File: src/rtl/demo_pkg.sv
// Shared constants and helpers for the serial pattern detector.
// Provides default pattern geometry and a constant-time clog2.
package demo_pkg;

    localparam int              DEMO_LEN     = 4;
    localparam logic [DEMO_LEN-1:0] DEMO_PATTERN = 4'b1011;

    // Smallest r with 2**r >= v; used only on elaboration constants.
    function automatic int clog2(input int v);
        int r;
        r = 0;
        for (int i = 0; i < 32; i++) begin
            if ((64'd1 << i) < 64'(v)) begin
                r = i + 1;
            end
        end
        return r;
    endfunction

endpackage

File: src/rtl/demo_pulse_stretch.sv
// Holds the match indication high for STRETCH cycles per trigger.
// Ports: clk, rst (sync, active-high), trig (1-cycle match), out (registered).
module demo_pulse_stretch
    import demo_pkg::*;
#(
    parameter int STRETCH = 1
) (
    input  logic clk,
    input  logic rst,
    input  logic trig,
    output logic out
);

    // At least one bit so STRETCH=1 still yields a legal vector.
    localparam int SW = (clog2(STRETCH) < 1) ? 1 : clog2(STRETCH);
    localparam logic [SW-1:0] RELOAD = SW'(STRETCH - 1);

    logic [SW-1:0] r_scnt;
    logic          r_out;

    // A trigger always reloads, so overlapping pulses merge.
    always_ff @(posedge clk) begin
        if (rst) begin
            r_scnt <= '0;
            r_out  <= 1'b0;
        end else if (trig) begin
            r_scnt <= RELOAD;
            r_out  <= 1'b1;
        end else if (r_scnt != '0) begin
            r_scnt <= r_scnt - 1'b1;
            r_out  <= 1'b1;
        end else begin
            r_out  <= 1'b0;
        end
    end

    assign out = r_out;

endmodule

File: src/rtl/demo.sv
// Serial bit-stream pattern detector: flags when the last LEN bits equal PATTERN.
// Ports: clk, rst (sync, active-high), a (serial in), w (registered match pulse).
module demo
    import demo_pkg::*;
#(
    parameter int              LEN     = DEMO_LEN,
    parameter logic [LEN-1:0]  PATTERN = DEMO_PATTERN,
    parameter bit              OVERLAP = 1'b1,
    parameter int              STRETCH = 1
) (
    input  logic clk,
    input  logic rst,
    input  logic a,
    output logic w
);

    localparam int CW = clog2(LEN + 1);
    localparam logic [CW-1:0] CNT_MAX  = CW'(LEN);
    localparam logic [CW-1:0] CNT_LAST = CW'(LEN - 1);

    logic [LEN-1:0] r_hist;
    logic [CW-1:0]  r_cnt;
    logic [LEN-1:0] w_nxt;
    logic           w_full;
    logic           w_match;

    assign w_nxt   = {r_hist[LEN-2:0], a};
    // cnt+1 >= LEN: this bit completes a full window since reset.
    assign w_full  = (r_cnt >= CNT_LAST);
    assign w_match = w_full && (w_nxt == PATTERN);

    always_ff @(posedge clk) begin
        if (rst) begin
            r_hist <= '0;
            r_cnt  <= '0;
        end else begin
            r_hist <= w_nxt;
            if (w_match && !OVERLAP) begin
                r_cnt <= '0;
            end else if (r_cnt != CNT_MAX) begin
                r_cnt <= r_cnt + 1'b1;
            end
        end
    end

    demo_pulse_stretch #(
        .STRETCH (STRETCH)
    ) u_stretch (
        .clk  (clk),
        .rst  (rst),
        .trig (w_match),
        .out  (w)
    );

endmodule

File: config.mk
export PLATFORM = asap7
export DESIGN_NAME = demo
export DESIGN_NICKNAME = d
export VERILOG_FILES = /design/src/rtl/demo_pkg.sv /design/src/rtl/demo_pulse_stretch.sv /design/src/rtl/demo.sv
export SDC_FILE = /design/constraint.sdc
export NUM_CORES = 1
export LEC_CHECK = 0
export BUFFER_PORTS_ARGS = -buffer_cell BUFx2_ASAP7_75t_R
export CAP_MARGIN = 20
export CORE_AREA = 0.5 0.5 4.6 4.8
export CORNER = BC
export CTS_BUF_LIST = BUFx4_ASAP7_75t_R
export DETAILED_ROUTE_END_ITERATION = 10
export DIE_AREA = 0 0 5.1 5.3
export SLEW_MARGIN = 10
export SYNTH_ARGS = -nofsm -noshare
export SYNTH_HDL_FRONTEND = slang
export SYNTH_SLANG_ARGS = --single-unit
File: constraint.sdc
# times in ps, capacitances in fF
create_clock -name clk -period 280 [get_ports clk]
set_input_delay 14 -clock clk [delete_from_list [all_inputs] [get_ports clk]]
set_output_delay 14 -clock clk [all_outputs]
set_load 5 [all_outputs]
File: asap7_excerpts/config.mk
# From asap7/config.mk (excerpt)
# A value set with ?= is a default, which the design's own settings replace.
export DONT_USE_CELLS          = *x1p*_ASAP7* *xp*_ASAP7*
export DONT_USE_CELLS          += SDF* ICG*
export IO_PLACER_H             ?= M4
export IO_PLACER_V             ?= M5
export MIN_ROUTING_LAYER       ?= M2
export MIN_CLK_ROUTING_LAYER   ?= M4
export MAX_ROUTING_LAYER       ?= M7
File: asap7_excerpts/tech.lef
# From asap7/lef/asap7_tech_1x_201209.lef (excerpt)
LAYER M2
  TYPE ROUTING ;
  DIRECTION HORIZONTAL ;
  WIDTH 0.018 ;
  PITCH 0.045 0.036 ;
END M2
LAYER M3
  TYPE ROUTING ;
  DIRECTION VERTICAL ;
  PITCH 0.036 ;
  WIDTH 0.018 ;
END M3
LAYER M4
  TYPE ROUTING ;
  DIRECTION HORIZONTAL ;
  PITCH 0.048 ;
  WIDTH 0.024 ;
END M4
LAYER M5
  TYPE ROUTING ;
  DIRECTION VERTICAL ;
  PITCH 0.048 ;
  WIDTH 0.024 ;
END M5
LAYER M6
  TYPE ROUTING ;
  DIRECTION HORIZONTAL ;
  PITCH 0.064 ;
  WIDTH 0.032 ;
END M6
LAYER M7
  TYPE ROUTING ;
  DIRECTION VERTICAL ;
  PITCH 0.064 ;
  WIDTH 0.032 ;
  TYPE ROUTING ;
  DIRECTION VERTICAL ;
END M7
# From asap7/lef/asap7sc7p5t_28_R_1x_220121a.lef (excerpt)
SITE asap7sc7p5t
  CLASS CORE ;
  SIZE 0.054 BY 0.270 ;
END asap7sc7p5t
File: asap7_excerpts/setRC.tcl
# From asap7/setRC.tcl (excerpt)
# kohm/um and fF/um, for estimates until the routed wires are extracted.
set_layer_rc -layer M2 -resistance 4.62311E-02 -capacitance 1.84542E-01
set_layer_rc -layer M3 -resistance 3.63251E-02 -capacitance 1.53955E-01
set_layer_rc -layer M4 -resistance 2.03083E-02 -capacitance 1.89434E-01
set_layer_rc -layer M5 -resistance 1.93005E-02 -capacitance 1.71593E-01
set_layer_rc -layer M6 -resistance 1.18619E-02 -capacitance 1.76146E-01
set_layer_rc -layer M7 -resistance 1.25311E-02 -capacitance 1.47030E-01
set_wire_rc -signal -resistance 3.23151E-02 -capacitance 1.73323E-01
set_wire_rc -clock -resistance 5.13971E-02 -capacitance 1.44549E-01
File: asap7_excerpts/cells.lib
/* An excerpt, not the whole library; the values are those that the flow read. It holds, for a
   selection of cell families, the type with the most instances after synthesis (run 1). It also
   covers part of the worst setup path after synthesis (run 1). Delay tables are given for some arcs
   of that path, cut to the rows and columns near its slews and loads. All files have the units and
   conditions of the first. Other cells, attributes and tables are omitted. */
/* asap7/lib/NLDM/asap7sc7p5t_INVBUF_RVT_FF_nldm_220122.lib.gz */
library (asap7sc7p5t_INVBUF_RVT_FF_nldm_211120) {
  delay_model : table_lookup;
  capacitive_load_unit (1,ff);
  leakage_power_unit : "1pW";
  time_unit : "1ps";
  voltage_unit : "1V";
  nom_temperature : 0;
  nom_voltage : 0.77;
  operating_conditions (PVT_0P77V_0C) {
    process : 1;
    temperature : 0;
    voltage : 0.77;
  }
  cell (INVx1_ASAP7_75t_R) {
    area : 0.04374;
    leakage_power () {
      value : 32.6162;
    }
    pin (Y) {
      direction : output;
      function : "!A";
    }
    pin (A) {
      direction : input;
      capacitance : 0.683716;
    }
  }
}
/* asap7/lib/NLDM/asap7sc7p5t_OA_RVT_FF_nldm_211120.lib.gz */
library (asap7sc7p5t_OA_RVT_FF_nldm_211120) {
  lu_table_template (delay_template_7x7_x1) {
    variable_1 : input_net_transition;
    variable_2 : total_output_net_capacitance;
  }
  cell (OA21x2_ASAP7_75t_R) {
    area : 0.10206;
    pin (Y) {
      direction : output;
      function : "(A1 * B) + (A2 * B)";
      timing () {
        related_pin : "A2";
        timing_sense : positive_unate;
        timing_type : combinational;
        cell_rise (delay_template_7x7_x1) {
          index_1 ("10, 20");
          index_2 ("1.44, 2.88");
          values ( \
            "16.5926, 19.1316", \
            "19.3188, 21.8512" \
          );
        }
      }
    }
    pin (A1) {
      direction : input;
      capacitance : 0.618357;
    }
    pin (A2) {
      direction : input;
      capacitance : 0.64849;
    }
    pin (B) {
      direction : input;
      capacitance : 0.636321;
    }
  }
  cell (OAI21x1_ASAP7_75t_R) {
    area : 0.11664;
    pin (Y) {
      direction : output;
      function : "(!A1 * !A2) + (!B)";
      timing () {
        related_pin : "A1";
        timing_sense : negative_unate;
        timing_type : combinational;
        cell_rise (delay_template_7x7_x1) {
          index_1 ("10, 20, 40");
          index_2 ("0.72, 1.44");
          values ( \
            "9.12952, 11.0154", \
            "11.6419, 13.9745", \
            "15.0582, 18.0923" \
          );
        }
      }
    }
    pin (A1) {
      direction : input;
      capacitance : 1.23921;
    }
    pin (A2) {
      direction : input;
      capacitance : 1.07892;
    }
    pin (B) {
      direction : input;
      capacitance : 1.37889;
    }
  }
}
/* asap7/lib/NLDM/asap7sc7p5t_SIMPLE_RVT_FF_nldm_211120.lib.gz */
library (asap7sc7p5t_SIMPLE_RVT_FF_nldm_250407) {
  lu_table_template (delay_template_7x7) {
    variable_1 : input_net_transition;
    variable_2 : total_output_net_capacitance;
  }
  cell (AND2x2_ASAP7_75t_R) {
    area : 0.08748;
    cell_leakage_power : 91.3895;
    leakage_power () {
      value : 91.3895;
    }
    pin (Y) {
      direction : output;
      function : "(A * B)";
    }
    pin (A) {
      direction : input;
      capacitance : 0.565527;
    }
    pin (B) {
      direction : input;
      capacitance : 0.577011;
    }
  }
  cell (AND5x1_ASAP7_75t_R) {
    area : 0.11664;
    pin (Y) {
      direction : output;
      function : "(A * B * C * D * E)";
      timing () {
        related_pin : "E";
        timing_sense : positive_unate;
        timing_type : combinational;
        cell_rise (delay_template_7x7) {
          index_1 ("10, 20");
          index_2 ("5.76, 11.52");
          values ( \
            "43.8972, 59.8088", \
            "44.9093, 60.8201" \
          );
        }
      }
    }
    pin (A) {
      direction : input;
      capacitance : 0.565781;
    }
    pin (B) {
      direction : input;
      capacitance : 0.521039;
    }
    pin (C) {
      direction : input;
      capacitance : 0.519626;
    }
    pin (D) {
      direction : input;
      capacitance : 0.519304;
    }
    pin (E) {
      direction : input;
      capacitance : 0.560405;
    }
  }
}
/* asap7/lib/NLDM/asap7sc7p5t_SEQ_RVT_FF_nldm_220123.lib */
library (asap7sc7p5t_SEQ_RVT_FF_nldm_220123) {
  lu_table_template (delay_template_7x7) {
    variable_1 : input_net_transition;
    variable_2 : total_output_net_capacitance;
  }
  cell (DFFHQNx1_ASAP7_75t_R) {
    area : 0.2916;
    leakage_power () {
      value : 150.698;
    }
    pin (QN) {
      direction : output;
      function : "IQN";
      timing () {
        related_pin : "CLK";
        timing_sense : non_unate;
        timing_type : rising_edge;
        cell_fall (delay_template_7x7) {
          index_1 ("5, 10, 20");
          index_2 ("1.44, 2.88, 5.76, 11.52");
          values ( \
            "35.789, 41.5655, 50.4255, 65.2031", \
            "37.3171, 43.095, 51.954, 66.7169", \
            "40.0331, 45.8049, 54.6668, 69.46" \
          );
        }
      }
    }
    pin (CLK) {
      direction : input;
      capacitance : 0.52201;
    }
    pin (D) {
      direction : input;
      capacitance : 0.62135;
    }
    ff (IQN,IQNN) {
      clocked_on : "CLK";
      next_state : "!D";
    }
  }
}
== Word-level counts from Yosys, hierarchy flattened ==
Cells that the tools add are included.

* Output and inout port bits: 1
* Logic and storage cells: 14
* Register bits: 8

* Multiplexer cells: 2
* Order comparisons: 1
* Reductions and logical operators: 2
* Eq/ne operators: 2
* Add/sub/neg operators: 2
* Bitwise logic cells: 1

{| class="wikitable"
|+ Operator list
! cell !! count
|-
| $eq 4x4->1 const B || 1
|-
| $add 3x1->3 const B || 1
|-
| $ge 3x2->1 const B || 1
|-
| $ne 3x3->1 const B || 1
|-
| $reduce_or 3->1 || 1
|-
| $mux 1 || 2
|-
| $logic_and 1x1->1 || 1
|-
| $not 1->1 || 1
|-
| $sub 1x1->1 const B || 1
|}

== Longest topological paths before layout ==
Gate-level depths: netlist (run 1).

* Word-level depth: 3
* Mapped depth: 3

== By module ==
Synthesis (run 1) repeated with hierarchy kept, for this count alone.

* Cell total of the unflattened synthesis: 25
* Area total of the unflattened synthesis: 3.820 µm²

{| class="wikitable"
|+ By module, submodules not included
! module !! cells each !! times used !! area each (µm²)
|-
| demo || 19 || 1 || 2.974
|-
| demo_pulse_stretch || 6 || 1 || 0.846
|}

== Worst setup path before layout (run 1) ==
Ideal clock, no wire load.

* Kind: register to register
* Start: register r_cnt[0]
* End: register u_stretch.r_out, in the netlist u_stretch.out
* Stages on the path, launching flop included: 4
* Buffers on the path: 0
* Arrival: 102.1 ps
* Setup time: 15.0 ps
* Required time: 265.0 ps
* Slack: 162.8 ps
* Period minus slack after synthesis: 117.2 ps
* Cell sequence: DFFHQNx1 OAI21x1 AND5x1 OA21x2

* Cells in the longest elaborated chain, start to end: 3

{| class="wikitable"
|+ Ends and longest elaborated chain
! what !! line !! source
|-
| start: declaration || demo.sv:22 || <nowiki>logic [CW-1:0] r_cnt;</nowiki>
|-
| start signal: assignment || demo.sv:41 || <nowiki>r_cnt <= r_cnt + 1'b1;</nowiki>
|-
| $ge 3x2->1 || demo.sv:29 || <nowiki>assign w_full = (r_cnt >= CNT_LAST);</nowiki>
|-
| $logic_and 1x1->1 || demo.sv:30 || <nowiki>assign w_match = w_full && (w_nxt == PATTERN);</nowiki>
|-
| $mux 1 || demo_pulse_stretch.sv:26 || <nowiki>end else if (trig) begin</nowiki>
|-
| end signal: assignment || demo_pulse_stretch.sv:25 || <nowiki>r_out <= 1'b0;</nowiki>
|-
| end signal: assignment || demo_pulse_stretch.sv:28 || <nowiki>r_out <= 1'b1;</nowiki>
|-
| end signal: assignment || demo_pulse_stretch.sv:31 || <nowiki>r_out <= 1'b1;</nowiki>
|-
| end: declaration || demo_pulse_stretch.sv:19 || <nowiki>logic r_out;</nowiki>
|}

No other way between the ends.
A chain may end at the register's enable or synchronous reset.

== Worst setup path after layout (run 1) ==
Same ends and word-level chain as after synthesis.

== Cells and area after synthesis (run 1), for the excerpt's cell types ==
{| class="wikitable"
|+ Instances and area
! library cell !! count !! area of all instances (µm²)
|-
| DFFHQNx1 || 8 || 2.333
|-
| INVx1 || 6 || 0.262
|-
| AND2x2 || 2 || 0.175
|-
| AND5x1 || 1 || 0.117
|-
| OAI21x1 || 1 || 0.117
|-
| OA21x2 || 1 || 0.102
|-
| other types (6) || 7 || 0.671
|-
| total || 26 || 3.776
|}

== Worst setup path after synthesis (run 1), arc by arc ==
Ideal clock, no wire load.

* Kind: register to register
* Launch clock arrival: 0.0 ps

{| class="wikitable"
|+ Arcs
! library cell !! arc !! edge in and out !! slew at the input (ps) !! load (fF) !! arc delay (ps) !! output arrival (ps)
|-
| DFFHQNx1 || CLK to QN || rise to fall || 0.0 || 3.31 || 41.4 || 41.4
|-
| OAI21x1 || A1 to Y || fall to rise || 26.8 || 1.21 || 14.5 || 55.9
|-
| AND5x1 || E to Y || rise to rise || 17.5 || 0.65 || 30.5 || 86.4
|-
| OA21x2 || A2 to Y || rise to rise || 11.9 || 0.62 || 15.7 || 102.1
|}

* Arrival: 102.1 ps
* Required time: 265.0 ps
* Slack: 162.8 ps

==> impl_metrics.sql, run 1 <==
INSERT INTO impl_metrics (metric_group, metric, value, unit) VALUES
('clock_network', 'clock_root_buffer', 'BUFx4_ASAP7_75t_R', ''),
('clock_network', 'worst_setup_hold_path_clk_slew', '9', 'ps'),
('critical_path', 'r2r_slack', '165', 'ps'),
('floorplan', 'initial_utilization', '23.0', '%'),
('global_routing', 'grt_pass1_wl', '67', 'um'),
('cells_and_area', 'postLayoutCoreUtil', '32.9', '%'),
('synth', 'netlist_instances', '26', ''),
('synth', 'yosys.area.top_type_share', '61.8', '%'),
('synth', 'synth_area_leader_cell', 'DFFHQNx1_ASAP7_75t_R', ''),
('timing', 'setup_repair_after_global_routing_missed_its_margin', 'false', ''),
('placed_design', 'place_area', '4.87', 'um2'),
('critical_path', 'required', '307', 'ps'),
('critical_path', 'crit_fanout', '4', ''),
('timing', 'timing.slew.headroom', '89.9', '%'),
('power', 'pwr_density_cell', '18300', 'nW/um2'),
('clock_network', 'clock_tree_buf_depth', '2', ''),
('min_path', 'hold_class', 'in2reg', ''),
('synth', 'synth-seq-area-share', '61.8', '%'),
('timing', 'setup-violations-final', '0', ''),
('drt', 'routed_wire_length', '41', 'um'),
('run_status', 'run_status', 'completed', ''),
('clock_network', 'clkLatencyLatePin', '34', 'ps'),
('critical_path', 'timing.critical_path.buf_inv', '0', ''),
('synth', 'yosys-top-cells-area', 'DFFHQNx1_ASAP7_75t_R, INVx1_ASAP7_75t_R, AND2x2_ASAP7_75t_R', ''),
('placed_design', 'buffers_added_on_ports', '3', ''),
('critical_path', 'critical_path.max_stage_delay', '45', 'ps'),
('clock_network', 'htree_levels', '1', ''),
('floorplan', 'die-area', '27.0', 'um2'),
('floorplan', 'row_count', '15', ''),
('global_routing', 'number_of_global_route_vias_before_repair', '200', ''),
('critical_path', 'timing.setup.critical_path_class', 'reg2reg', ''),
('cells_and_area', 'num_antenna_cells', '0', ''),
('global_routing', 'global_route.usage.total', '2.37', '%'),
('cells_and_area', 'drive_gt1_share', '40.0', '%'),
('cells_and_area', 'fillCellCount', '80', ''),
('power', 'static-leakage-power', '2.62', 'nW'),
('critical_path', 'critical-path-slowest-cell', 'DFFHQNx1_ASAP7_75t_R', ''),
('global_routing', 'globalRoute.totalOverflow', '0', ''),
('clock_network', 'cts-buffers-inserted', '3', ''),
('timing', 'final_clock_skew', '0.606', 'ps'),
('drt', 'first_iter_violations', '3', ''),
('job', 'maxCapViolCount', '0', ''),
('synth', 'postSynthNetCount', '29', ''),
('timing', 'hold_violations', '0', ''),
('floorplan', 'io-pin-count', '4', ''),
('placed_design', 'dp_hpwl', '29.9', 'um'),
('drt', 'dr.pass1.iters', '2', ''),
('global_routing', 'pin_count_of_the_biggest_net_entering_global_routing', '6', ''),
('power', 'worst_supply_voltage_drop_on_vdd', '2.06', 'mV'),
('timing', 'final_critical_path_required_period', '115', 'ps'),
('cells_and_area', 'layout.cell_area.non_filler', '5.39', 'um2'),
('clock_network', 'post_cts.repair.setup_buffers', '0', ''),
('timing', 'fmax', '8680', 'MHz'),
('drt', 'avgRoutedWirePerCell', '0.631', 'um'),
('placed_design', 'placer_s_final_routability_congestion_estimate', '0.472', ''),
('timing', 'report.final.slew_viol_count', '0', ''),
('critical_path', 'cp.arrival', '142', 'ps'),
('critical_path', 'path_delay_family', 'flip-flops', ''),
('clock_network', 'cts_tree', 'built', ''),
('floorplan', 'placeableCoreArea', '16.4', 'um2'),
('floorplan', 'die_w', '5.10', 'um'),
('timing', 'worstMarginPinSlew', '32.3', 'ps'),
('floorplan', 'chipHeight', '5.30', 'um'),
('critical_path', 'setup.worst_path.end_class', 'flop', ''),
('cells_and_area', 'area_growth_syn_to_layout', '42.9', '%'),
('clock_network', 'cts_sinks', '8', ''),
('critical_path', 'worst_path_cell_trace', 'OAI21x1 -> AND5x1 -> OA21x2', ''),
('timing', 'timing.final.crit_share', '41.1', '%'),
('drt', 'routed_via_density', '3.18', ''),
('cells_and_area', 'multiInputGateArea', '1.14', 'um2'),
('clock_network', 'postCtsHoldBufs', '3', '');
worst paths after layout:
path | start | to | cells after the start
min | a | r_hist[0] | 3
max reg2reg | r_cnt[0] | u_stretch.out | 3
min reg2reg | r_hist[1] | r_hist[2] | 1
max | r_cnt[0] | u_stretch.out | 3
logic make-up after synthesis:
kind of cell | Yosys count | share of synthesized area, %
XOR/XNOR | 1 | 4.25
buffers and inverters | 6 | 6.95
AND/OR/NAND/NOR | 7 | 17.0
AO/OA/AOI/OAI | 3 | 8.88
other | 1 | 1.16
flip-flops | 8 | 61.8
worst min-delay path, cell delays in order:
cell and delay, ps:
BUFx2_ASAP7_75t_R 10, BUFx2_ASAP7_75t_R 13, AND2x2_ASAP7_75t_R 14
where the power goes:
group,leakage (nW),switching [mW],internal [mW]
clock network,0.228,0.0142,0.0255
registers,1.28,0.00283,0.0467
logic,1.11,0.00353,0.00589
registers in the layout, indices dropped and copies added, names as in the netlist:
register	count
r_hist	3
u_stretch.r_scnt	1
u_stretch.out	1
r_cnt	3
stage by stage:
step	std cells	power, mW	setup slack [ps]
finish	65	0.0987	165
global route	65	0.101	163
CTS	65	0.0988	165
detailed placement	59	0.0590	160
global placement	59	0.0590	160
floorplan	26	0.0572	163
area by class of cell:
type                       instances  share of cell area, %
sequential                         8                   43.2
multi-input combinational         11                   21.1
tap                               30                   16.2
timing repair buffer               6                   8.11
clock buffer                       3                   5.68
inverter                           6                   4.86
tie                                1                  0.811
cell usage in the layout (no fill, tap or decap):
| cell type | netlist | layout |
|---|---|---|
| DFFHQNx1_ASAP7_75t_R | 8 | 8 |
| INVx1_ASAP7_75t_R | 6 | 6 |
| BUFx2_ASAP7_75t_R | 0 | 6 |
| BUFx4_ASAP7_75t_R | 0 | 3 |
| NOR2x1_ASAP7_75t_R | 2 | 2 |
| AND2x2_ASAP7_75t_R | 2 | 2 |
| OR3x1_ASAP7_75t_R | 1 | 1 |
| OAI21x1_ASAP7_75t_R | 1 | 1 |
| AND3x1_ASAP7_75t_R | 1 | 1 |
| AND5x1_ASAP7_75t_R | 1 | 1 |
| OA21x2_ASAP7_75t_R | 1 | 1 |
| XOR2x2_ASAP7_75t_R | 1 | 1 |
| OA211x2_ASAP7_75t_R | 1 | 1 |
| TIELOx1_ASAP7_75t_R | 1 | 1 |
synthesized netlist by cell type (all sizes together):
cell type,n
OA211,1
NOR2,2
AND3,1
XOR2,1
AND5,1
OAI21,1
OR3,1
AND2,2
INV,6
DFFHQN,8
OA21,1
TIELO,1
metal layers:
metal,global-route usage [%],wire [um]
M7,0,0
M6,0,0
M5,1.50,2
M4,2.30,4
M3,3.43,15
M2,4.90,19
Note: power is estimated with default switching activity, not from simulation.
==> run 2, diff against run 1 <==
==> constraint.sdc (replaced) <==
# times in ps, capacitances in fF
create_clock -name clk -period 100 [get_ports clk]
set_input_delay 5 -clock clk [delete_from_list [all_inputs] [get_ports clk]]
set_output_delay 5 -clock clk [all_outputs]
set_load 5 [all_outputs]
==> run 2 against run 1 <==
Clock power grew to 2.8 times the previous value. Setup slack worse by 170 ps. Register-to-register slack lost 170 ps. Sequential share of layout area down 3.2 points. Flip-flop and latch count unchanged. The run now ends with negative setup slack unresolved. Clock-buffer cell count unchanged. First-iteration DRC count down 100%. Combinational power increased to 4.1 times the previous value. Global-route usage up 0.50 points. Clock skew shrank 0.33 ps. Final cell count up 7.7%. Total power rose to 2.9 times the previous value.
==> impl_metrics.sql, run 2 (synthesis results as in run 1) <==
INSERT INTO impl_metrics (metric_group, metric, value, unit) VALUES
('run_status', 'run_status', 'finished, violations left', ''),
('run_status', 'violations_in_the_final_reports', 'negative setup slack', ''),
('drt', 'm4WireLength', '3', 'um'),
('critical_path', 'reg2reg_from', 'r_cnt[0]', ''),
('timing', 'timing.final.crit_share', '105', '%'),
('drt', 'first_iter_violations', '0', ''),
('floorplan', 'io-pin-count', '4', ''),
('clock_network', 'clock_tree_buf_depth', '2', ''),
('timing', 'final_critical_path_required_period', '105', 'ps'),
('min_path', 'hold-path-endpoint', 'r_hist[2]', ''),
('critical_path', 'timing.setup.critical_path_class', 'reg2reg', ''),
('cells_and_area', 'design.final.nets', '45', ''),
('critical_path', 'critical_path.max_stage_delay', '39', 'ps'),
('global_routing', 'pin_count_of_the_biggest_net_entering_global_routing', '6', ''),
('critical_path', 'setup.worst_path.end_class', 'flop', ''),
('job', 'maxCapViolCount', '0', ''),
('drt', 'routed_via_density', '3.49', ''),
('power', 'worst_supply_voltage_drop_on_vdd', '6.49', 'mV'),
('cells_and_area', 'fillCellCount', '83', ''),
('drt', 'route.layer.m2.wl', '21', 'um'),
('clock_network', 'clock_root_buffer', 'BUFx4_ASAP7_75t_R', ''),
('drt', 'dr.pass1.iters', '1', ''),
('timing', 'report.final.slew_viol_count', '0', ''),
('power', 'report.power.total', '286', 'uW'),
('timing', 'worstMarginPinSlew', '23.7', 'ps'),
('cells_and_area', 'num_antenna_cells', '0', ''),
('floorplan', 'die_w', '5.10', 'um'),
('timing', 'timing.slew.headroom', '92.6', '%'),
('critical_path', 'cp.arrival', '132', 'ps'),
('power', 'power.switching_fraction', '20.9', '%'),
('power', 'static-leakage-power', '3.11', 'nW'),
('power', 'pwr_density_cell', '49000', 'nW/um2'),
('placed_design', 'placer_s_final_routability_congestion_estimate', '0.472', ''),
('critical_path', 'required', '127', 'ps'),
('power', 'seqPwrFrac', '47.5', '%'),
('power', 'proportion_of_power_drawn_by_combinational_gates', '13.6', '%'),
('cells_and_area', 'reg.largest.list', 'r_cnt (3), r_hist (3)', ''),
('clock_network', 'cts-buffers-inserted', '3', ''),
('min_path', 'timing.hold.worst.start', 'rst', ''),
('floorplan', 'row_count', '15', ''),
('cells_and_area', 'most-common-layout-cells', 'DFFHQNx1_ASAP7_75t_R, INVx1_ASAP7_75t_R, BUFx2_ASAP7_75t_R', ''),
('critical_path', 'critical-path-slowest-cell', 'DFFHQNx1_ASAP7_75t_R', ''),
('min_path', 'hold_class', 'in2reg', ''),
('critical_path', 'critical_path.startpoint_type', 'flop', ''),
('cells_and_area', 'most_common_cell_after_layout_fill_and_taps_aside', 'DFFHQNx1_ASAP7_75t_R', ''),
('critical_path', 'worst_path_cell_trace', 'OAI21x1 -> AND5x1 -> OA21x2', ''),
('timing', 'hold_violations', '0', ''),
('floorplan', 'initial_utilization', '23.0', '%'),
('global_routing', 'number_of_global_route_vias_before_repair', '234', ''),
('power', 'clock_power_share', '38.9', '%'),
('global_routing', 'global_route.usage.total', '2.87', '%'),
('critical_path', 'worst_setup_path_startpoint', 'r_cnt[0]', ''),
('drt', 'vias', '244', ''),
('critical_path', 'rr_worst_depth', '3', ''),
('timing', 'final_clock_skew', '0.271', 'ps'),
('drt', 'm3WireLength', '17', 'um'),
('drt', 'avgRoutedWirePerCell', '0.629', 'um'),
('drt', 'routed_wire_length', '44', 'um'),
('floorplan', 'die-area', '27.0', 'um2'),
('cells_and_area', 'postLayoutCoreUtil', '35.6', '%'),
('timing', 'fmax', '9520', 'MHz'),
('cells_and_area', 'area_growth_syn_to_layout', '54.4', '%'),
('placed_design', 'preCtsSetupSlack', '-12.0', 'ps'),
('drt', 'drt_drc_violations_left', '0', ''),
('floorplan', 'placeableCoreArea', '16.4', 'um2'),
('global_routing', 'globalRoute.totalOverflow', '0', ''),
('critical_path', 'regToRegEndpoint', 'u_stretch.out', ''),
('cells_and_area', 'drive_gt1_share', '47.5', '%'),
('clock_network', 'cts_sinks', '8', ''),
('power', 'cellInternalPower', '226', 'uW'),
('critical_path', 'crit_fanout', '2', ''),
('global_routing', 'grt_pass1_wl', '79', 'um'),
('drt', 'detail-route-antenna-nets', '0', ''),
('timing', 'setup-violations-final', '2', ''),
('power', 'p_switching', '59.8', 'uW'),
('clock_network', 'cts_tree', 'built', ''),
('critical_path', 'r2r_slack', '-5', 'ps'),
('placed_design', 'dp_hpwl', '32.9', 'um'),
('placed_design', 'buffers_added_on_ports', '3', ''),
('clock_network', 'clkLatencyLatePin', '34', 'ps'),
('min_path', 'worstHoldPathCells', '4', ''),
('timing', 'worst_slack', '-5.04', 'ps'),
('clock_network', 'worst_setup_hold_path_clk_slew', '10', 'ps'),
('clock_network', 'post_cts.repair.setup_buffers', '0', ''),
('timing', 'setup_repair_after_global_routing_missed_its_margin', 'true', ''),
('floorplan', 'chipHeight', '5.30', 'um'),
('clock_network', 'htree_levels', '1', '');
[run 2: power groups by stage]
stage	clock [mW]	sequential, mW	combinational [mW]
after global routing	0.117	0.136	0.0400
after CTS	0.112	0.136	0.0384
after detailed placement	0	0.139	0.0349
after global placement	0	0.139	0.0346
after floorplan	0	0.141	0.0193
final	0.111	0.136	0.0388
[run 2: layout make-up]
class	count	area (um2)	share of cell area [%]
Timing Repair Buffer	11	0.875	15.0
Clock buffer	3	0.306	5.25
Sequential cell	8	2.33	40.0
Multi-Input combinational cell	11	1.14	19.5
Inverter	6	0.262	4.50
Tap cell	30	0.875	15.0
Tie cell	1	0.0437	0.750
[run 2: timing repair]
item / in CTS / in global routing
hold endpoints to repair: 5 / 0
resized for setup: 0 / 1
hold buffers: 4 / 0
endpoints found under the setup margin: 2 / 3
pin swaps: 4 / 2
[run 2: worst max path at each step]
stage / end / slack (ps) / cells past startpoint
global route: u_stretch.out / -7 / 3
finish: u_stretch.out / -5 / 3
floorplan: u_stretch.out / -17 / 3
detailed placement: u_stretch.out / -12 / 3
CTS: u_stretch.out / -6 / 3
global placement: u_stretch.out / -12 / 3
[run 2: worst max-delay path: cells and delay by family, from the launching register on]
kind	cells	cell delay, ps
compound gates	2	30
simple gates	1	29
flops	1	39
[run 2: through the flow]
step	TNS (ps)	hold WS, ps	instances	cell area (um2)
after floorplan	-17.4	0.206	26	3.78
after global placement	-19.0	14.9	63	5.22
after detailed placement	-19.5	15.2	63	5.22
after CTS	-8.95	1.88	70	5.82
after global routing	-9.96	2.46	70	5.83
final	-8.14	2.02	70	5.83
[run 2: routing by layer]
metal / share of wire (%) / GRT usage (%) / up-vias
M1: - / - / 107
M2: 48 / 5.73 / 119
M3: 39 / 3.79 / 13
M4: 6.8 / 2.30 / 5
M5: 4.5 / 3.00 / 0
M6: 0 / 0 / 0
M7: 0 / 0 / -
==> run 3, diff against run 2 <==
--- a/config.mk
+++ b/config.mk
@@ -15,4 +15,6 @@
 export SLEW_MARGIN = 10
 export SYNTH_ARGS = -nofsm -noshare
 export SYNTH_HDL_FRONTEND = slang
+export SYNTH_HIERARCHICAL = 1
+export SYNTH_MINIMUM_KEEP_SIZE = 0
 export SYNTH_SLANG_ARGS = --single-unit
==> run 3 against run 2 <==
The flow still finishes with violations (negative setup slack). Global-route usage increased by 0.41 points. Critical path depth up 1. Final cell count fell by 1.4%. Area after synthesis grew 1.2%. Register-to-register slack about the same. Clock-buffer cell count did not move. Non-clock buffer count is the same. Setup slack improved by 0.80 ps. Combinational power is 3% lower. Die area stayed put. Final area increased by 0.75%. Core utilization up 0.27 points. Critical path type unchanged.
==> impl_metrics.sql, run 3 <==
INSERT INTO impl_metrics (metric_group, metric, value, unit) VALUES
('drt', 'detail-route-antenna-nets', '0', ''),
('floorplan', 'die_w', '5.10', 'um'),
('clock_network', 'clock_root_buffer', 'BUFx4_ASAP7_75t_R', ''),
('critical_path', 'timing.setup.critical_path_class', 'reg2reg', ''),
('cells_and_area', 'layout.cell_area.non_filler', '5.88', 'um2'),
('run_status', 'run_status', 'finished, violations left', ''),
('floorplan', 'die-area', '27.0', 'um2'),
('global_routing', 'globalRoute.totalOverflow', '0', ''),
('cells_and_area', 'most_common_cell_after_layout_fill_and_taps_aside', 'DFFHQNx1_ASAP7_75t_R', ''),
('timing', 'final_clock_skew', '0.641', 'ps'),
('synth', 'synth_area_per_cell', '0.153', 'um2'),
('timing', 'timing.slew.headroom', '92.5', '%'),
('critical_path', 'cp.arrival', '130', 'ps'),
('critical_path', 'critical_path.startpoint_type', 'flop', ''),
('clock_network', 'cts-buffers-inserted', '3', ''),
('timing', 'timing.hold.ws', '0.0950', 'ps'),
('drt', 'drt_drc_violations_left', '0', ''),
('synth', 'ys_warns', '33', ''),
('synth', 'netlist_instances', '25', ''),
('timing', 'worst_slack', '-4.24', 'ps'),
('floorplan', 'initial_utilization', '23.3', '%'),
('drt', 'route.layer.m2.wl', '18', 'um'),
('clock_network', 'cts_sinks', '8', ''),
('clock_network', 'clkLatencyLatePin', '34', 'ps'),
('timing', 'hold_violations', '0', ''),
('synth', 'yosys-top-cells-area', 'DFFHQNx1_ASAP7_75t_R, NOR2x1_ASAP7_75t_R, AND2x2_ASAP7_75t_R', ''),
('min_path', 'hold_class', 'in2reg', ''),
('timing', 'final_critical_path_required_period', '104', 'ps'),
('synth', 'synth-seq-area-share', '61.1', '%'),
('clock_network', 'clock_tree_buf_depth', '2', ''),
('drt', 'routed_wire_length', '49', 'um'),
('job', 'maxCapViolCount', '0', ''),
('placed_design', 'dp_hpwl', '35.9', 'um'),
('critical_path', 'required', '126', 'ps'),
('timing', 'setup_total_negative_slack', '-7.46', 'ps'),
('cells_and_area', 'design.final.nets', '44', ''),
('global_routing', 'global_route.usage.total', '3.28', '%'),
('timing', 'setup_repair_after_global_routing_missed_its_margin', 'true', ''),
('cells_and_area', 'area_growth_syn_to_layout', '53.8', '%'),
('global_routing', 'number_of_global_route_vias_before_repair', '260', ''),
('synth', 'yosys.area.top_type_share', '61.1', '%'),
('synth', 'yosysUniqueCellTypes', '13', ''),
('critical_path', 'setup.worst_path.end_class', 'flop', ''),
('floorplan', 'row_count', '15', ''),
('cells_and_area', 'reg.largest.list', 'r_cnt (3), r_hist (3)', ''),
('synth', 'ys_dominant_reg_cell', 'DFFHQNx1_ASAP7_75t_R', ''),
('drt', 'vias', '238', ''),
('global_routing', 'grt_pass1_wl', '88', 'um'),
('drt', 'avgRoutedWirePerCell', '0.710', 'um'),
('cells_and_area', 'most-common-layout-cells', 'DFFHQNx1_ASAP7_75t_R, BUFx2_ASAP7_75t_R, BUFx3_ASAP7_75t_R', ''),
('synth', 'synth_area_leader_cell', 'DFFHQNx1_ASAP7_75t_R', ''),
('drt', 'm3WireLength', '22', 'um'),
('floorplan', 'chipHeight', '5.30', 'um'),
('timing', 'setup-violations-final', '2', ''),
('cells_and_area', 'fillCellCount', '85', ''),
('cells_and_area', 'postLayoutCoreUtil', '35.8', '%'),
('run_status', 'violations_in_the_final_reports', 'negative setup slack', ''),
('placed_design', 'buffers_added_on_ports', '3', ''),
('timing', 'worstMarginPinSlew', '24.1', 'ps'),
('placed_design', 'place_area', '5.18', 'um2'),
('timing', 'report.final.slew_viol_count', '0', ''),
('critical_path', 'critical-path-slowest-cell', 'DFFHQNx1_ASAP7_75t_R', ''),
('synth', 'postSynthNetCount', '28', ''),
('drt', 'm4WireLength', '2', 'um'),
('power', 'report.power.total', '285', 'uW'),
('synth', 'post_synth_instance_area', '3.82', 'um2'),
('synth', 'synthArstFlopShare', '0', '%'),
('critical_path', 'critical_path.max_stage_delay', '41', 'ps'),
('power', 'pwr_density_cell', '48500', 'nW/um2'),
('floorplan', 'placeableCoreArea', '16.4', 'um2'),
('critical_path', 'crit_fanout', '3', ''),
('placed_design', 'placer_s_final_routability_congestion_estimate', '0.472', ''),
('cells_and_area', 'num_antenna_cells', '0', ''),
('clock_network', 'worst_setup_hold_path_clk_slew', '9', 'ps'),
('drt', 'dr.pass1.iters', '2', ''),
('synth', 'synth.cells.most_frequent', 'DFFHQNx1_ASAP7_75t_R, NOR2x1_ASAP7_75t_R, AND2x2_ASAP7_75t_R, INVx1_ASAP7_75t_R, INVx2_ASAP7_75t_R', ''),
('synth', 'synthesis_stage_register_bit_count', '8', ''),
('global_routing', 'pin_count_of_the_biggest_net_entering_global_routing', '5', ''),
('synth', 'synthMostInstantiatedCell', 'DFFHQNx1_ASAP7_75t_R', ''),
('timing', 'fmax', '9590', 'MHz'),
('clock_network', 'htree_levels', '1', ''),
('floorplan', 'io-pin-count', '4', ''),
('clock_network', 'cts_tree', 'built', ''),
('power', 'worst_supply_voltage_drop_on_vdd', '8.65', 'mV'),
('critical_path', 'worst_path_cell_trace', 'OAI21x1 -> AND4x2 -> INVx2 -> AOI21x1', ''),
('cells_and_area', 'drive_gt1_share', '53.8', '%'),
('power', 'static-leakage-power', '3.17', 'nW'),
('drt', 'routed_via_density', '3.45', ''),
('timing', 'timing.final.crit_share', '104', '%'),
('drt', 'first_iter_violations', '1', '');
==> run 3: cell types whose count changed in the layout (fill, tap and decap cells not counted) <==
cell | before | now
AOI21x1_ASAP7_75t_R | 0 | 1
INVx2_ASAP7_75t_R | 0 | 2
INVx1_ASAP7_75t_R | 6 | 2
AND4x2_ASAP7_75t_R | 0 | 1
NOR2x1_ASAP7_75t_R | 2 | 3
AND5x1_ASAP7_75t_R | 1 | 0
OA21x2_ASAP7_75t_R | 1 | 0
==> run 3: timing repair <==
action                                  4_1_cts  5_1_grt
hold endpoints to repair                      6        0
setup buffers                                 1        0
endpoints found under the setup margin        2        3
pin swaps                                     1        1
hold buffers                                  4        0
gates resized for setup                       0        1
==> run 3: final cells by class <==
type / instances / area (um2) / share of cell area (%)
clock buffer: 3 / 0.306 / 5.21
inverter: 4 / 0.204 / 3.47
multi-input combinational: 12 / 1.24 / 21.1
sequential: 8 / 2.33 / 39.7
tap: 30 / 0.875 / 14.9
tie: 1 / 0.0437 / 0.744
timing repair buffer: 11 / 0.875 / 14.9
==> run 3: layer usage <==
metal	up-vias	GRT usage (%)	part of all wire, %
M2	119	5.85	37
M1	105	-	-
M4	7	1.06	4.1
M3	7	5.14	45
M5	0	4.49	10
M6	0	0	0
M7	-	0	0
==> run 3: cell families after synthesis <==
family	after synthesis	share of synthesized area (%)
buffers and inverters	4	5.34
other	1	1.15
AO/OA/AOI/OAI	3	9.16
flip-flops	8	61.1
XOR/XNOR	1	4.20
AND/OR/NAND/NOR	8	19.1
==> run 3: final timing paths <==
| kind | depth (start not counted) | slack, ps | startpoint | end |
|---|---|---|---|---|
| max | 4 | -4 | r_cnt[0] | u_stretch/out |
| min | 4 | 0.1 | rst | r_cnt[2] |
| max reg2reg | 4 | -4 | r_cnt[0] | u_stretch/out |
| min reg2reg | 1 | 33 | u_stretch/r_scnt | u_stretch/out |
==> run 3: worst max-delay path: cells and delay by family, from the launching register on <==
kind / cells / cell delay [ps]
flops: 1 / 41
simple gates: 1 / 28
compound gates: 2 / 21
buf+inv: 1 / 5
==> run 3: power by group <==
group          leakage, nW  internal [mW]  switching, mW
clock network        0.228         0.0713         0.0393
registers             1.28          0.131        0.00599
logic                 1.67         0.0235         0.0141
total                 3.17          0.226         0.0595
==> run 3: metrics by stage <==
stage / std cells / setup WS, ps
6_report: 69 / -4.24
5_1_grt: 69 / -6.52
4_1_cts: 69 / -3.81
3_5_place_dp: 61 / -14.8
3_3_place_gp: 61 / -14.5
2_1_floorplan: 25 / -11.7
